`src/rtl/fifo_param_pkg.sv`:
```
// Shared constants and helpers for the parametrised FIFO.
package fifo_param_pkg;

  localparam int FIFO_MODE_STD  = 0;
  localparam int FIFO_MODE_FWFT = 1;

  // Ceiling log2 for tools without $clog2; clog2(1) = 0.
  function automatic int clog2(input int value);
    int v;
    int r;
    v = value - 1;
    r = 0;
    for (int i = 0; i < 32; i++) begin
      if (v > 0) begin
        r = r + 1;
        v = v >> 1;
      end
    end
    return r;
  endfunction

endpackage

```
`src/rtl/fifo_ptr_ctr.sv`:
```
// Modulo-DEPTH pointer with synchronous clear; wraps DEPTH-1 -> 0 explicitly
// so DEPTH does not have to be a power of two.
module fifo_ptr_ctr #(
  parameter int DEPTH = 10,
  parameter int PTR_W = 4
) (
  input  logic             clock,
  input  logic             reset_n,
  input  logic             clr,
  input  logic             inc,
  output logic [PTR_W-1:0] ptr
);

  // Clear wins over increment; otherwise advance and wrap at the last entry.
  always_ff @(posedge clock or negedge reset_n) begin
    if (!reset_n) begin
      ptr <= '0;
    end else if (clr) begin
      ptr <= '0;
    end else if (inc) begin
      if (ptr == PTR_W'(DEPTH - 1)) begin
        ptr <= '0;
      end else begin
        ptr <= ptr + PTR_W'(1);
      end
    end
  end

endmodule

```
`src/rtl/fifo_param.sv`:
```
// Parametrised single-clock FIFO with optional first-word-fall-through output,
// occupancy count, almost flags, sticky error flags and synchronous flush.
module fifo_param
  import fifo_param_pkg::*;
#(
  parameter int DATA_WIDTH      = 16,
  parameter int DEPTH           = 10,
  parameter int ALMOST_FULL_TH  = 8,
  parameter int ALMOST_EMPTY_TH = 2,
  parameter int FWFT            = FIFO_MODE_STD
) (
  input  logic                         clock,
  input  logic                         reset_n,
  input  logic                         enable,
  input  logic                         flush,
  input  logic                         write,
  input  logic [DATA_WIDTH-1:0]        data_In,
  input  logic                         read,
  output logic [DATA_WIDTH-1:0]        data_Out,
  output logic                         isEmpty,
  output logic                         isFull,
  output logic                         almostEmpty,
  output logic                         almostFull,
  output logic [clog2(DEPTH+1)-1:0]    count,
  output logic                         overflow,
  output logic                         underflow
);

  localparam int PTR_W = clog2(DEPTH);
  localparam int CNT_W = clog2(DEPTH + 1);

  logic [DATA_WIDTH-1:0] mem [DEPTH];
  logic [PTR_W-1:0]      wr_ptr;
  logic [PTR_W-1:0]      rd_ptr;
  logic [CNT_W-1:0]      cnt_q;
  logic                  ovf_q;
  logic                  udf_q;

  logic                  active;
  logic                  flush_acc;
  logic                  rd_acc;
  logic                  wr_acc;
  logic                  wr_drop;
  logic                  rd_drop;

  // Flush overrides read and write; a full FIFO still accepts a write when a
  // read is accepted on the same edge.
  assign active    = enable & ~flush;
  assign flush_acc = enable & flush;
  assign rd_acc    = active & read & ~isEmpty;
  assign wr_acc    = active & write & (~isFull | rd_acc);
  assign wr_drop   = active & write & ~wr_acc;
  assign rd_drop   = active & read & isEmpty;

  // Flags come only from the registered count, never from read/write.
  assign isEmpty     = (cnt_q == '0);
  assign isFull      = (cnt_q == CNT_W'(DEPTH));
  assign almostEmpty = (cnt_q <= CNT_W'(ALMOST_EMPTY_TH));
  assign almostFull  = (cnt_q >= CNT_W'(ALMOST_FULL_TH));
  assign count       = cnt_q;
  assign overflow    = ovf_q;
  assign underflow   = udf_q;

  fifo_ptr_ctr #(
    .DEPTH (DEPTH),
    .PTR_W (PTR_W)
  ) u_wr_ptr (
    .clock   (clock),
    .reset_n (reset_n),
    .clr     (flush_acc),
    .inc     (wr_acc),
    .ptr     (wr_ptr)
  );

  fifo_ptr_ctr #(
    .DEPTH (DEPTH),
    .PTR_W (PTR_W)
  ) u_rd_ptr (
    .clock   (clock),
    .reset_n (reset_n),
    .clr     (flush_acc),
    .inc     (rd_acc),
    .ptr     (rd_ptr)
  );

  // Occupancy: simultaneous read and write leave it unchanged.
  always_ff @(posedge clock or negedge reset_n) begin
    if (!reset_n) begin
      cnt_q <= '0;
    end else if (flush_acc) begin
      cnt_q <= '0;
    end else if (wr_acc && !rd_acc) begin
      cnt_q <= cnt_q + CNT_W'(1);
    end else if (rd_acc && !wr_acc) begin
      cnt_q <= cnt_q - CNT_W'(1);
    end
  end

  // Sticky error flags, cleared only by reset or an accepted flush.
  always_ff @(posedge clock or negedge reset_n) begin
    if (!reset_n) begin
      ovf_q <= 1'b0;
      udf_q <= 1'b0;
    end else if (flush_acc) begin
      ovf_q <= 1'b0;
      udf_q <= 1'b0;
    end else begin
      if (wr_drop) ovf_q <= 1'b1;
      if (rd_drop) udf_q <= 1'b1;
    end
  end

  // Storage array; deliberately not reset.
  always_ff @(posedge clock) begin
    if (wr_acc) begin
      mem[wr_ptr] <= data_In;
    end
  end

  generate
    if (FWFT == FIFO_MODE_FWFT) begin : g_fwft
      // Head of queue is presented directly; zero while empty.
      assign data_Out = isEmpty ? '0 : mem[rd_ptr];
    end else begin : g_std
      logic [DATA_WIDTH-1:0] dout_q;

      // Registered read port: loads on an accepted read, holds otherwise
      // (including across flush and rejected reads).
      always_ff @(posedge clock or negedge reset_n) begin
        if (!reset_n) begin
          dout_q <= '0;
        end else if (rd_acc) begin
          dout_q <= mem[rd_ptr];
        end
      end

      assign data_Out = dout_q;
    end
  endgenerate

endmodule
```
`config.mk`:
```
export PLATFORM = asap7
export DESIGN_NAME = fifo_param
export DESIGN_NICKNAME = d
export VERILOG_FILES = /design/src/rtl/fifo_param_pkg.sv /design/src/rtl/fifo_ptr_ctr.sv /design/src/rtl/fifo_param.sv
export SDC_FILE = /design/constraint.sdc
export NUM_CORES = 1
export LEC_CHECK = 0
export BUFFER_PORTS_ARGS = -buffer_cell BUFx2_ASAP7_75t_R
export CORE_AREA = 1 1 15.8 16
export CORNER = WC
export CTS_CLUSTER_DIAMETER = 10
export DETAILED_ROUTE_END_ITERATION = 6
export DIE_AREA = 0 0 16.8 17
export MAX_ROUTING_LAYER = M5
export PLACE_DENSITY = 0.88
export SLEW_MARGIN = 20
export SYNTH_ARGS = -nofsm -noshare
export SYNTH_HDL_FRONTEND = slang
export SYNTH_SLANG_ARGS = --single-unit
export TNS_END_PERCENT = 30
```
`constraint.sdc`:
```
# times in ps, capacitances in fF
create_clock -name clock -period 795 [get_ports clock]
set_input_delay 79.5 -clock clock [delete_from_list [all_inputs] [get_ports clock]]
set_output_delay 79.5 -clock clock [all_outputs]
set_load 2 [all_outputs]
```
== Word level (Yosys, flattened, before mapping) ==
Memories as Yosys holds them, arrays and structs flattened. A register that Yosys moved wholly into a read port is not among the register bits.
Index checks and enable logic that the tools add are counted.

* $lt $le $gt $ge: 2
* Eq/ne operators: 3
* Reduce and logical (&&, ||, !) cells: 11
* Muxes and demuxes: 15
* Add/subtract/negate cells: 4
* Bitwise logic cells: 13

{| class="wikitable"
|+ Operators with widths
! kind !! number
|-
| $mux 4 || 9
|-
| $add 4x1->4 const B || 3
|-
| $eq 4x4->1 const B || 3
|-
| $and 1x1->1 || 8
|-
| $reduce_bool 2->1 || 4
|-
| $mux 1 || 6
|-
| $ge 4x4->1 const B || 1
|-
| $le 4x2->1 const B || 1
|-
| $logic_not 4->1 || 1
|-
| $not 1->1 || 4
|-
| $sub 4x1->4 const B || 1
|-
| $logic_not 1->1 || 3
|-
| $reduce_bool 3->1 || 1
|-
| $logic_and 1x1->1 || 2
|-
| $or 1x1->1 || 1
|}

* Output and inout bits: 26
* Input port bits: 22
* Memories: 1
* Bits in writable memories: 160
* Register bits: 14
* Logic and storage cells: 54

{| class="wikitable"
|+ Memories
! memory !! words !! bits a word !! read ports !! clocked after memory_dff !! write ports !! line !! RTL
|-
| mem || 10 || 16 || 1 || 1 || 1 || fifo_param.sv:32 || <nowiki>logic [DATA_WIDTH-1:0] mem [DEPTH];</nowiki>
|}

== Depth between registers and ports, before layout ==
Gate-level depths: netlist of the first run.

* Depth in word-level cells: 11
* Mapped depth: 10
* Mapped depth without buffers: 6

== Hierarchy ==
A second synthesis of the first run with hierarchy kept.

* Cell total of the unflattened synthesis: 1,062
* Area, all modules: 134.705 sq um

{| class="wikitable"
|+ Modules (own cells, without submodules)
! module !! times used !! cells each !! area an instance (sq um)
|-
| fifo_param || 1 || 1,010 || 127.706
|-
| fifo_ptr_ctr || 2 || 26 || 3.499
|}

== Least setup slack after synthesis of the first run ==
OpenSTA, ideal clock, no wires.

* Path type: reg2reg
* From: register cnt_q[1], in the netlist count[1]
* To: memory mem[3][10]
* Clock period less this slack: 535.4 ps
* Setup slack: 259.6 ps
* Path buffers: 4
* Cell stages (with the launch flop): 10
* Arrival: 507.4 ps
* Data required time: 766.9 ps
* Path through: DFFASRHQNx1 -> BUFx6f -> AND4x1 -> BUFx6f -> OR4x1 -> BUFx6f -> AOI211x1 -> BUFx4f -> AND3x1 -> AO21x2

* Longest elaborated chain between the ends: 7
* Elaborated cells between the ends (all ways): 9
* Classes of those cells: 1 x eq/ne; 2 x mux; 5 x bitwise; 1 x reduce/logical

{| class="wikitable"
|+ Ends and longest elaborated chain
! item !! line !! RTL
|-
| start: declaration || fifo_param.sv:35 || <nowiki>logic [CNT_W-1:0] cnt_q;</nowiki>
|-
| start signal: assignment || fifo_param.sv:93 || <nowiki>cnt_q <= cnt_q + CNT_W'(1);</nowiki>
|-
| start signal: assignment || fifo_param.sv:95 || <nowiki>cnt_q <= cnt_q - CNT_W'(1);</nowiki>
|-
| $logic_not 4->1 || fifo_param.sv:56 || <nowiki>assign isEmpty = (cnt_q == '0);</nowiki>
|-
| net isEmpty || fifo_param.sv:20 || <nowiki>output logic isEmpty,</nowiki>
|-
| $not 1->1 || fifo_param.sv:50 || <nowiki>assign rd_acc = active & read & ~isEmpty;</nowiki>
|-
| $and 1x1->1 || fifo_param.sv:50 ||
|-
| $or 1x1->1 || fifo_param.sv:51 || <nowiki>assign wr_acc = active & write & (~isFull | rd_acc);</nowiki>
|-
| $and 1x1->1 || fifo_param.sv:51 ||
|-
| $mux 1 || fifo_param.sv:115 || <nowiki>if (wr_acc) begin</nowiki>
|-
| $mux 1 (not written as such) || fifo_param.sv:116 || <nowiki>mem[wr_ptr] <= data_In;</nowiki>
|-
| end: declaration || fifo_param.sv:32 ||
|}

The timed path passes the listed nets, and every way through them passes these cells.

== Worst setup path after layout of the first run ==
* From: register cnt_q[0], in the netlist count[0]
* To: memory mem[6][14]

* Longest elaborated chain between the ends: 7
* Elaborated cells between the ends (all ways): 9
* Classes of those cells: 1 x eq/ne; 2 x mux; 5 x bitwise; 1 x reduce/logical

{| class="wikitable"
|+ Ends and longest elaborated chain
! item !! line
|-
| $logic_not 4->1 || fifo_param.sv:56
|-
| $not 1->1 || fifo_param.sv:50
|-
| $and 1x1->1 || fifo_param.sv:50
|-
| $or 1x1->1 * || fifo_param.sv:51
|-
| $and 1x1->1 * || fifo_param.sv:51
|-
| $mux 1 * || fifo_param.sv:115
|-
| $mux 1 (not written as such) * || fifo_param.sv:116
|}

Mark *: on every way between the ends. The rest lies on a longest branch, timed or not.

==> results.md, run 1 <==
- Synth cell types: 32
- Setup crit end: mem[6][14]
- Worst slew margin: 0.193
- Total Nets Final: 1,182
- P_sw: roughly 0.00022 W
- Max-cap violations: 0
- Die Width: around 17 um
- Final Hold Violating Endpoints: 0
- TritonCTS clock tree: built
- Seq cells post-synth: 190
- Routability cong.: 0.625
- Predominant post-synthesis flop cell: DFFHQNx1
- Non-Filler Instances: 1,283
- Synth-to-Final Area Change: 4.35%
- Post-DP HPWL: 1850 um
- Initial core utilization: 0.633
- Placed instance count: 1,248
- GRT Util Overall: 0.159
- Clk Tree Root Cell: BUFx4
- Io pins: 48
- Crit. Startpoint: count[0]
- P_leak: 1760 nW
- Largest net degree at the start of global routing: 93
- Status: finished, final reports clean
- Antenna Cells: 0
- RSZ-0062 raised after global routing: no
- DIE AREA: between 200 and 300 um2
- Post-DRT Antenna Nets: 0
- Row cnt: 55
- Worst Setup End Kind: flop
- Total grt overflow: 0
- Internal: just over 0.0005 W
- R2r setup slk: 105 ps
- Ratio of cells with drive above 1 in the final layout: 0.240
- Finished Core Util: 0.661
- Net Sw Frac: 0.300
- Sequential share of power: 0.450
- Htree depth: 4
- Via count: 9,963
- Ys Warns: 1
- Reg2Reg Launch Point: count[0]
- Post-cts resize count: 0
- Drt wl/cell: 2.22 um
- Worst Tran Pin Value: 258 ps
- Data required, critical path: 897 ps
- Minimum clock period: 690 ps
- R2R depth: 6
- Commonest non-fill, non-tap cells in the layout: 195 x INVx1, 185 x AND3x1, 160 x DFFHQNx1
- Final period util: 0.868
- Fin. max-slew vios: 0
- Cell Pwr Density: 5020 nW/um2
- Drt total wl: 2850 um
- Setup TNS Final: 0 ps
- Fillers: ~1.1k
- First-pass GRT wire length: 4490 um
- Residual DRC: 0
- Commonest non-fill, non-tap cell in the layout: INVx1
- 1st-pass router iterations: 4
- Path category of the worst min-delay check: primary input to async pin
- Gate power share: 0.310
- Post-synthesis sequential area ratio: 0.418
- FFs w/ async S/R, synth: 0.158
- CP max FO: 30
- Core Region: 219 um2
- Startpoint types: flop
- Power share of the clock group: 0.240
- Worst-path clk slew: 27 ps
- Clock Skews: 8.76 ps
- IO buf count: 47
- Worst-Skew Late Latency: 126 ps
- Syn avg cell area: 0.121 um2
- WS Path Type: flop to flop
- CTS max path bufs: 2
- Synth Instances: roughly 1.2k
- Synth Cell Area: 139 um2
- Vias in the first global route: slightly above 9k
- Final setup vio count: 0
- VDD IR max: slightly below 2 mV
- CTS Sinks: 190
- Worst R2R End: mem[6][14]
- CP arrival: 792 ps
- Die height: 17 um
- Initial DRC Count: 310
- TritonCTS Buffers: 17
- Fmax: 1.45 GHz
- Vias per inst: just under 8
## synth_stat cells (all sizes together) (3+ instances only)
cell type / number / area, um2
NAND2: 98 / 8.69
AOI21: 4 / 0.467
INV: 197 / 8.65
AND2: 12 / 1.05
NOR2: 4 / 0.350
AOI211: 6 / 1.05
OR4: 4 / 0.408
DFFHQN: 160 / 46.7
AO32: 5 / 0.583
AND3: 185 / 16.2
OR3: 37 / 3.24
OA22: 16 / 2.33
AO21: 187 / 17.2
BUF: 104 / 8.53
OA211: 67 / 7.81
AO211: 3 / 0.700
OA21: 19 / 1.94
DFFASRHQN: 30 / 11.4
AND4: 5 / 0.510
## routing by layer
metal	vias up	wire length, um	GRT usage
M7	-	0	-
M6	0	0	-
M5	0	57	0.0278
M4	60	342	0.0202
M3	764	1510	0.270
M2	5331	939	0.272
M1	3808	-	-
## power groups by stage
stage	logic [W]	clock network, W	registers, W
floorplan	0.000195	0	0.000329
global placement	0.000219	0	0.000334
detailed placement	0.000222	0	0.000335
CTS	0.000223	0.000174	0.000327
global route	0.000235	0.000181	0.000330
finish	0.000225	0.000174	0.000327
## stage by stage
stage                     total power, W  instance area, um2  worst slack [ps]  hold WS (ps)
final                           0.000726                 145               105          14.1
after global routing            0.000745                 145              84.3          12.3
after CTS                       0.000724                 145               115          11.5
after detailed placement        0.000557                 139               119          96.2
after global placement          0.000553                 139               129          95.9
after floorplan                 0.000524                 140               260          51.3
## worst max-delay path, cell delays in order, from the launching register on
cell and delay (ps):
DFFASRHQNx1 138, AND4x1 77, OR4x1 70, BUFx2 114, AOI211x1 76, NAND2x1 119, AO21x1 60
## state kept, by name, summed over array words and instances, names as in the netlist
register      count
count             4
u_wr_ptr.ptr      4
underflow         1
mem             160
u_rd_ptr.ptr      4
data_Out         16
overflow          1
## final cells by class
cell class / count / area (um2) / share of cell area
Clock buffer: 21 / 4.11 / 0.0284
Clock inverter: 11 / 1.01 / 0.00695
Inverter: 197 / 8.66 / 0.0598
Multi-Input combinational cell: 658 / 63.4 / 0.438
Sequential cell: 190 / 58.0 / 0.401
Tap cell: 110 / 3.21 / 0.0222
Tie cell: 30 / 1.31 / 0.00907
Timing Repair Buffer: 66 / 4.96 / 0.0343
## how the worst min path moves through the flow
stage	start	endpoint	slack, ps	cells after the start
6_report	reset_n	count[3]	14	2
2_1_floorplan	reset_n	count[0]	51	0
4_1_cts	reset_n	count[3]	11	2
3_3_place_gp	mem[5][5]	mem[5][5]	96	2
3_5_place_dp	mem[7][0]	mem[7][0]	96	2
5_1_grt	flush	u_rd_ptr.ptr[2]	12	3
## cells by family after synthesis
logic type,after synthesis,synth area share
and+or+nand+nor,348,0.222
AOI/OAI and AO/OA,309,0.234
buffers and inverters,301,0.124
DFF,190,0.418
xor gates and xnor gates,1,0.00116
other,1,0.000315
## timing repair
item                      in CTS  in global routing
hold endpoints to repair      30                  0
hold buffers                   1                  0
setup buffers                  0                  0
(Power assumes the default switching activity.)
==> inputs of run 2 (changes only) <==
--- a/config.mk
+++ b/config.mk
@@ -6,11 +6,11 @@
 export NUM_CORES = 1
 export LEC_CHECK = 0
 export BUFFER_PORTS_ARGS = -buffer_cell BUFx2_ASAP7_75t_R
-export CORE_AREA = 1 1 15.8 16
+export CORE_AREA = 1 1 14.5 17.4
 export CORNER = WC
 export CTS_CLUSTER_DIAMETER = 10
 export DETAILED_ROUTE_END_ITERATION = 6
-export DIE_AREA = 0 0 16.8 17
+export DIE_AREA = 0 0 15.5 18.4
 export MAX_ROUTING_LAYER = M5
 export PLACE_DENSITY = 0.88
 export SLEW_MARGIN = 20
==> run 2 against run 1 <==
- non-clock buffer count up 6
- critical path depth down 1
- sequential power about the same
- final cell count up 1.2%
- critical path type unchanged
- critical endpoint is now mem[1][13]
==> results.md, run 2 (synthesis gave the netlist of run 1 again) <==
- 1st-pass router iterations: 4 (unchanged)
- Post-DRT Antenna Nets: 0 (unchanged)
- Post-DP HPWL: 1870 um (was 1850 um)
- Fin Hold WS: 14.0 ps (was 14.1 ps)
- Final period util: 0.887 (was 0.868)
- Worst-path clk slew: 26 ps (was 27 ps)
- Via count: 9,982 (was 9,963)
- R2R depth: 5 (was 6)
- Seq. cell area: 58.0 um2 (unchanged)
- Commonest non-fill, non-tap cell in the layout: INVx1 (unchanged)
- Vias per inst: 7.68 (was 7.77)
- Total Nets Final: 1,188 (was 1,182)
- P_leak: 1800 nW (was 1760 nW)
- Core Region: 218 um2 (was 219 um2)
- First-pass GRT wire length: 4510 um (was 4490 um)
- Total grt overflow: 0 (unchanged)
- IO buf count: 47 (unchanged)
- Power share of the clock group: 0.252 (was 0.240)
- Die Width: 15.5 um (was 16.8 um)
- Drt wl/cell: 2.23 um (was 2.22 um)
- Final setup vio count: 0 (unchanged)
- Row cnt: 60 (was 55)
- Clock Skews: 8.85 ps (was 8.76 ps)
- Fin. max-slew vios: 0 (unchanged)
- Sequential share of power: 0.440 (was 0.450)
- Startpoint types: flop (unchanged)
- Worst Tran Pin Value: 245 ps (was 258 ps)
- TritonCTS Buffers: 17 (unchanged)
- Worst slew margin: 0.233 (was 0.193)
- Htree depth: 4 (unchanged)
- Drt total wl: 2900 um (was 2850 um)
- Commonest non-fill, non-tap cells in the layout: 196 x INVx1, 185 x AND3x1, 160 x DFFHQNx1 (was 195 x INVx1, 185 x AND3x1, 160 x DFFHQNx1)
- Net Sw Frac: 0.295 (was 0.300)
- Minimum clock period: 705 ps (was 690 ps)
- Final Hold Violating Endpoints: 0 (unchanged)
- Ratio of cells with drive above 1 in the final layout: 0.243 (was 0.240)
- VDD IR max: 1.88 mV (was 1.97 mV)
- Initial core utilization: 0.637 (was 0.633)
- Io pins: 48 (unchanged)
- Clk Tree Root Cell: BUFx4 (unchanged)
- Vias in the first global route: 9,011 (was 9,099)
- Max reg flops: 160 (unchanged)
- CTS Sinks: 190 (unchanged)
- Gate power share: 0.308 (was 0.310)
- Overall Power: 0.000741 W (was 0.000726 W)
- Data required, critical path: 898 ps (was 897 ps)
- CP arrival: 808 ps (was 792 ps)
- Status: finished, final reports clean (unchanged)
- Fillers: 1,068 (was 1,129)
- CP max FO: 16 (was 30)
- Worst Setup End Kind: flop (unchanged)
- CTS max path bufs: 2 (unchanged)
- Synth-to-Final Area Change: 5.78% (was 4.35%)
- TritonCTS clock tree: built (unchanged)
- Post-cts resize count: 0 (unchanged)
- Area of the multi-input gates: 63.4 um2 (unchanged)
- Max-cap violations: 0 (unchanged)
- Die height: 18.4 um (was 17 um)
- GRT Util Overall: 0.159 (about the same)
- Residual DRC: 0 (unchanged)
- Path category of the worst min-delay check: primary input to flop (was primary input to async pin)
- WS Path Type: flop to flop (unchanged)
- RSZ-0062 raised after global routing: no (unchanged)
- Setup TNS Final: 0 ps (unchanged)
- P_sw: 0.000219 W (was 0.000218 W)
- Biggest register: mem (unchanged)
- Largest net degree at the start of global routing: 83 (was 93)
- Setup Buffers After CTS: 0 (unchanged)
- Antenna Cells: 0 (unchanged)
- Fmax: 1.42 GHz (was 1.45 GHz)
- Routability cong.: 0.630 (was 0.625)
- Hold bufs inserted after CTS: 1 (unchanged)
- Cell Pwr Density: 5050 nW/um2 (was 5020 nW/um2)
- Internal: 0.000521 W (was 0.000506 W)
- DIE AREA: 285 um2 (was 286 um2)
- Initial DRC Count: 267 (was 310)
- WHS Path Cells: 3
- Worst-Skew Late Latency: 129 ps (was 126 ps)
[run 2: per-layer routing]
layer / GRT usage / vias up / wire, um
M1: - / 3820 / -
M2: 0.261 / 5333 / 934
M3: 0.270 / 747 / 1540
M4: 0.0248 / 82 / 323
M5: 0.0353 / 0 / 99
M6: - / 0 / 0
M7: - / - / 0
[run 2: power groups by stage]
stage	clock network (W)	logic [W]	registers [W]
6_report	0.000187	0.000228	0.000327
5_1_grt	0.000192	0.000238	0.000329
4_1_cts	0.000186	0.000224	0.000327
3_5_place_dp	0	0.000223	0.000334
3_3_place_gp	0	0.000221	0.000333
2_1_floorplan	0	0.000195	0.000329
[run 2: final cells by class]
cell class | instances | area share
Clock buffer | 23 | 0.0324
Sequential cell | 190 | 0.396
Tie cell | 30 | 0.00894
Multi-Input combinational cell | 658 | 0.432
Inverter | 197 | 0.0589
Timing Repair Buffer | 72 | 0.0408
Tap cell | 120 | 0.0239
Clock inverter | 9 | 0.00706
[run 2: stage by stage]
stage          setup WS [ps]  cells  cell area (um2)   util
4_1_cts                  107   1295              146  0.669
2_1_floorplan            260   1179              140      -
6_report                90.2   1299              147  0.673
5_1_grt                 78.7   1299              147  0.673
3_5_place_dp             115   1262              140  0.642
3_3_place_gp             126   1262              140  0.642
[run 2: worst paths after layout]
check	startpoint	endpoint	slack [ps]
worst max-delay path	count[0]	mem[1][13]	90
worst min-delay path	flush	u_rd_ptr.ptr[2]	14
worst max register to register	count[0]	mem[1][13]	90
worst min register to register	mem[9][13]	mem[9][13]	97
max in group asynchronous	reset_n	data_Out[9]	722
min in group asynchronous	reset_n	count[3]	17
[run 2: worst max-delay path, stage by stage, from the launching register on]
cell,delay (ps)
DFFASRHQNx1,136
AND4x1,76
OR4x1,79
AOI211x1,144
NAND2x1,173
AO21x2,69
==> inputs of run 3 (changes only) <==
--- a/config.mk
+++ b/config.mk
@@ -6,13 +6,14 @@
 export NUM_CORES = 1
 export LEC_CHECK = 0
 export BUFFER_PORTS_ARGS = -buffer_cell BUFx2_ASAP7_75t_R
-export CORE_AREA = 1 1 14.5 17.4
+export CORE_AREA = 1 1 15 18
 export CORNER = WC
+export CTS_BUF_LIST = BUFx8_ASAP7_75t_R
 export CTS_CLUSTER_DIAMETER = 10
 export DETAILED_ROUTE_END_ITERATION = 6
-export DIE_AREA = 0 0 15.5 18.4
+export DIE_AREA = 0 0 16 19
 export MAX_ROUTING_LAYER = M5
-export PLACE_DENSITY = 0.88
+export PLACE_DENSITY = 0.83
 export SLEW_MARGIN = 20
 export SYNTH_ARGS = -nofsm -noshare
 export SYNTH_HDL_FRONTEND = slang
==> run 3 against run 2 <==
- final cell count is 0.23% lower
- routed wire length is 1.1% lower
- highest routed layer unchanged
- clock power is 21% lower
- sequential power hardly changed
- register-to-register slack better by 67 ps
- via count is 1.2% lower
- clock-buffer cell count is 4 lower
- utilization is 5.6 points lower
- setup slack better by 67 ps
- clock skew is 0.74 ps lower
- critical endpoint is now mem[1][14]
- global-route usage is 1.2 points lower
- power is 5.8% lower
==> results.md, run 3 (synthesis gave the netlist of run 1 again) <==
- Status: finished, final reports clean (unchanged)
- TritonCTS clock tree: built (unchanged)
- WL M2: 1020 um (was 934 um)
- Clock Skews: 8.11 ps (was 8.85 ps)
- Setup TNS Final: 0 ps (unchanged)
- CP arrival: 708 ps (was 808 ps)
- Fmax: 1.57 GHz (was 1.42 GHz)
- Worst slew margin: 0.123 (was 0.233)
- Post-DP HPWL: 1900 um (was 1870 um)
- Via count: 9,865 (was 9,982)
- TritonCTS Buffers: 17 (unchanged)
- Worst Tran Pin Value: 281 ps (was 245 ps)
- Die Width: 16 um (was 15.5 um)
- Max-cap violations: 0 (unchanged)
- R2r setup slk: 157 ps (was 90 ps)
- Drt total wl: 2860 um (was 2900 um)
- Total Nets Final: 1,181 (was 1,188)
- Initial core utilization: 0.595 (was 0.637)
- Post-route cell area: 144 um2 (was 147 um2)
- Row cnt: 62 (was 60)
- Final setup vio count: 0 (unchanged)
- Vias in the first global route: 8,759 (was 9,011)
- WS Path Type: flop to flop (unchanged)
- DP Area: 140 um2 (about the same)
- First-pass GRT wire length: 4480 um (was 4510 um)
- M3 Routed Length: 1510 um (was 1540 um)
- R2R depth: 5 (unchanged)
- Worst-path clk slew: 30 ps (was 26 ps)
- Synth-to-Final Area Change: 3.92% (was 5.78%)
- Worst R2R End: mem[1][14] (was mem[1][13])
- Post-cts resize count: 0 (unchanged)
- Minimum clock period: 638 ps (was 705 ps)
- Data required, critical path: 865 ps (was 898 ps)
- VDD IR max: 1.53 mV (was 1.88 mV)
- Vias per inst: 7.61 (was 7.68)
- Ratio of cells with drive above 1 in the final layout: 0.236 (was 0.243)
- Fin. max-slew vios: 0 (unchanged)
- Commonest non-fill, non-tap cell in the layout: INVx1 (unchanged)
- Largest net degree at the start of global routing: 83 (unchanged)
- Total grt overflow: 0 (unchanged)
- CTS Sinks: 190 (unchanged)
- Final period util: 0.802 (was 0.887)
- P_leak: 1730 nW (was 1800 nW)
- IO buf count: 47 (unchanged)
- Drt wl/cell: 2.21 um (was 2.23 um)
- Worst Setup End Kind: flop (unchanged)
- Residual DRC: 0 (unchanged)
- RSZ-0062 raised after global routing: no (unchanged)
- Die height: 19 um (was 18.4 um)
- 1st-pass router iterations: 4 (unchanged)
- Routability cong.: 0.638 (was 0.630)
- Startpoint types: flop (unchanged)
- Antenna Cells: 0 (unchanged)
- Final Hold Violating Endpoints: 0 (unchanged)
- DIE AREA: 304 um2 (was 285 um2)
- GRT Util Overall: 0.148 (was 0.159)
- Core Region: 233 um2 (was 218 um2)
- Commonest non-fill, non-tap cells in the layout: 199 x INVx1, 185 x AND3x1, 160 x DFFHQNx1 (was 196 x INVx1, 185 x AND3x1, 160 x DFFHQNx1)
- Fin Hold WS: 25.5 ps (was 14.0 ps)
- Clk Tree Root Cell: BUFx8 (was BUFx4)
- Post-DRT Antenna Nets: 0 (unchanged)
- CP max FO: 16 (unchanged)
- Cell Pwr Density: 4840 nW/um2 (was 5050 nW/um2)
- Finished Core Util: 0.618 (was 0.673)
- Fillers: 1,222 (was 1,068)
- Reg2Reg Launch Point: count[0] (unchanged)
- Setup Buffers After CTS: 0 (unchanged)
- Io pins: 48 (unchanged)
- Max reg flops: 160 (unchanged)
- Hold bufs inserted after CTS: 0 (was 1)
- Worst-Skew Late Latency: 94 ps (was 129 ps)
- Initial DRC Count: 284 (was 267)
- CTS max path bufs: 2 (unchanged)
- Biggest register: mem (unchanged)
- M4 wire len: 273 um (was 323 um)
- Path category of the worst min-delay check: primary input to async pin (was primary input to flop)
- Htree depth: 4 (unchanged)
[run 3: cell types whose count changed in the layout (fill, tap and decap cells not counted), moves of 3 or more]
cell / previous run / this run
INVx4: 0 / 3
BUFx4f: 3 / 0
INVx2: 0 / 3
BUFx2: 66 / 63
BUFx8: 0 / 19
BUFx10: 17 / 0
INVx1: 196 / 199
[run 3: where the power goes]
| group | switching (W) | internal [W] | total (W) |
|---|---|---|---|
| sequential | 0.0000262 | 0.000300 | 0.000327 |
| combinational | 0.000107 | 0.000116 | 0.000225 |
| clock | 0.0000786 | 0.0000681 | 0.000147 |
| total | 0.000212 | 0.000485 | 0.000698 |
[run 3: worst max-delay path, cell delays in order (launching register included)]
cell and delay [ps]:
DFFASRHQNx1 139, AND4x1 78, OR4x1 66, AOI211x1 111, NAND2x1 146, AO21x2 65
[run 3: worst max path at each step]
stage | from | to | slack [ps] | depth (start not counted)
finish | count[0] | mem[1][14] | 157 | 5
global route | count[0] | mem[1][14] | 139 | 5
CTS | count[0] | mem[1][14] | 164 | 5
detailed placement | count[0] | mem[1][14] | 173 | 5
global placement | count[0] | mem[1][14] | 186 | 5
floorplan | count[1] | mem[3][10] | 260 | 9
[run 3: final cells by class]
class	instances	area [um2]	area share
timing repair buffer	65	4.83	0.0335
tie	30	1.31	0.00910
clock buffer	19	3.32	0.0231
inverter	197	8.65	0.0600
multi-input combinational	658	63.4	0.440
clock inverter	13	0.933	0.00647
sequential	190	58.0	0.403
tap	124	3.62	0.0251
[run 3: stage by stage]
step	std cells	power [W]	setup slack, ps
floorplan	1179	0.000524	260
global placement	1264	0.000554	186
detailed placement	1264	0.000557	173
CTS	1296	0.000697	164
global route	1296	0.000716	139
finish	1296	0.000698	157
[run 3: per-layer routing]
layer	vias to the layer above	GRT usage	share of wire
M5	0	0.0277	0.022
M6	0	-	0
M2	5317	0.261	0.36
M4	61	0.0172	0.095
M1	3806	-	-
M3	681	0.243	0.53
M7	-	-	0
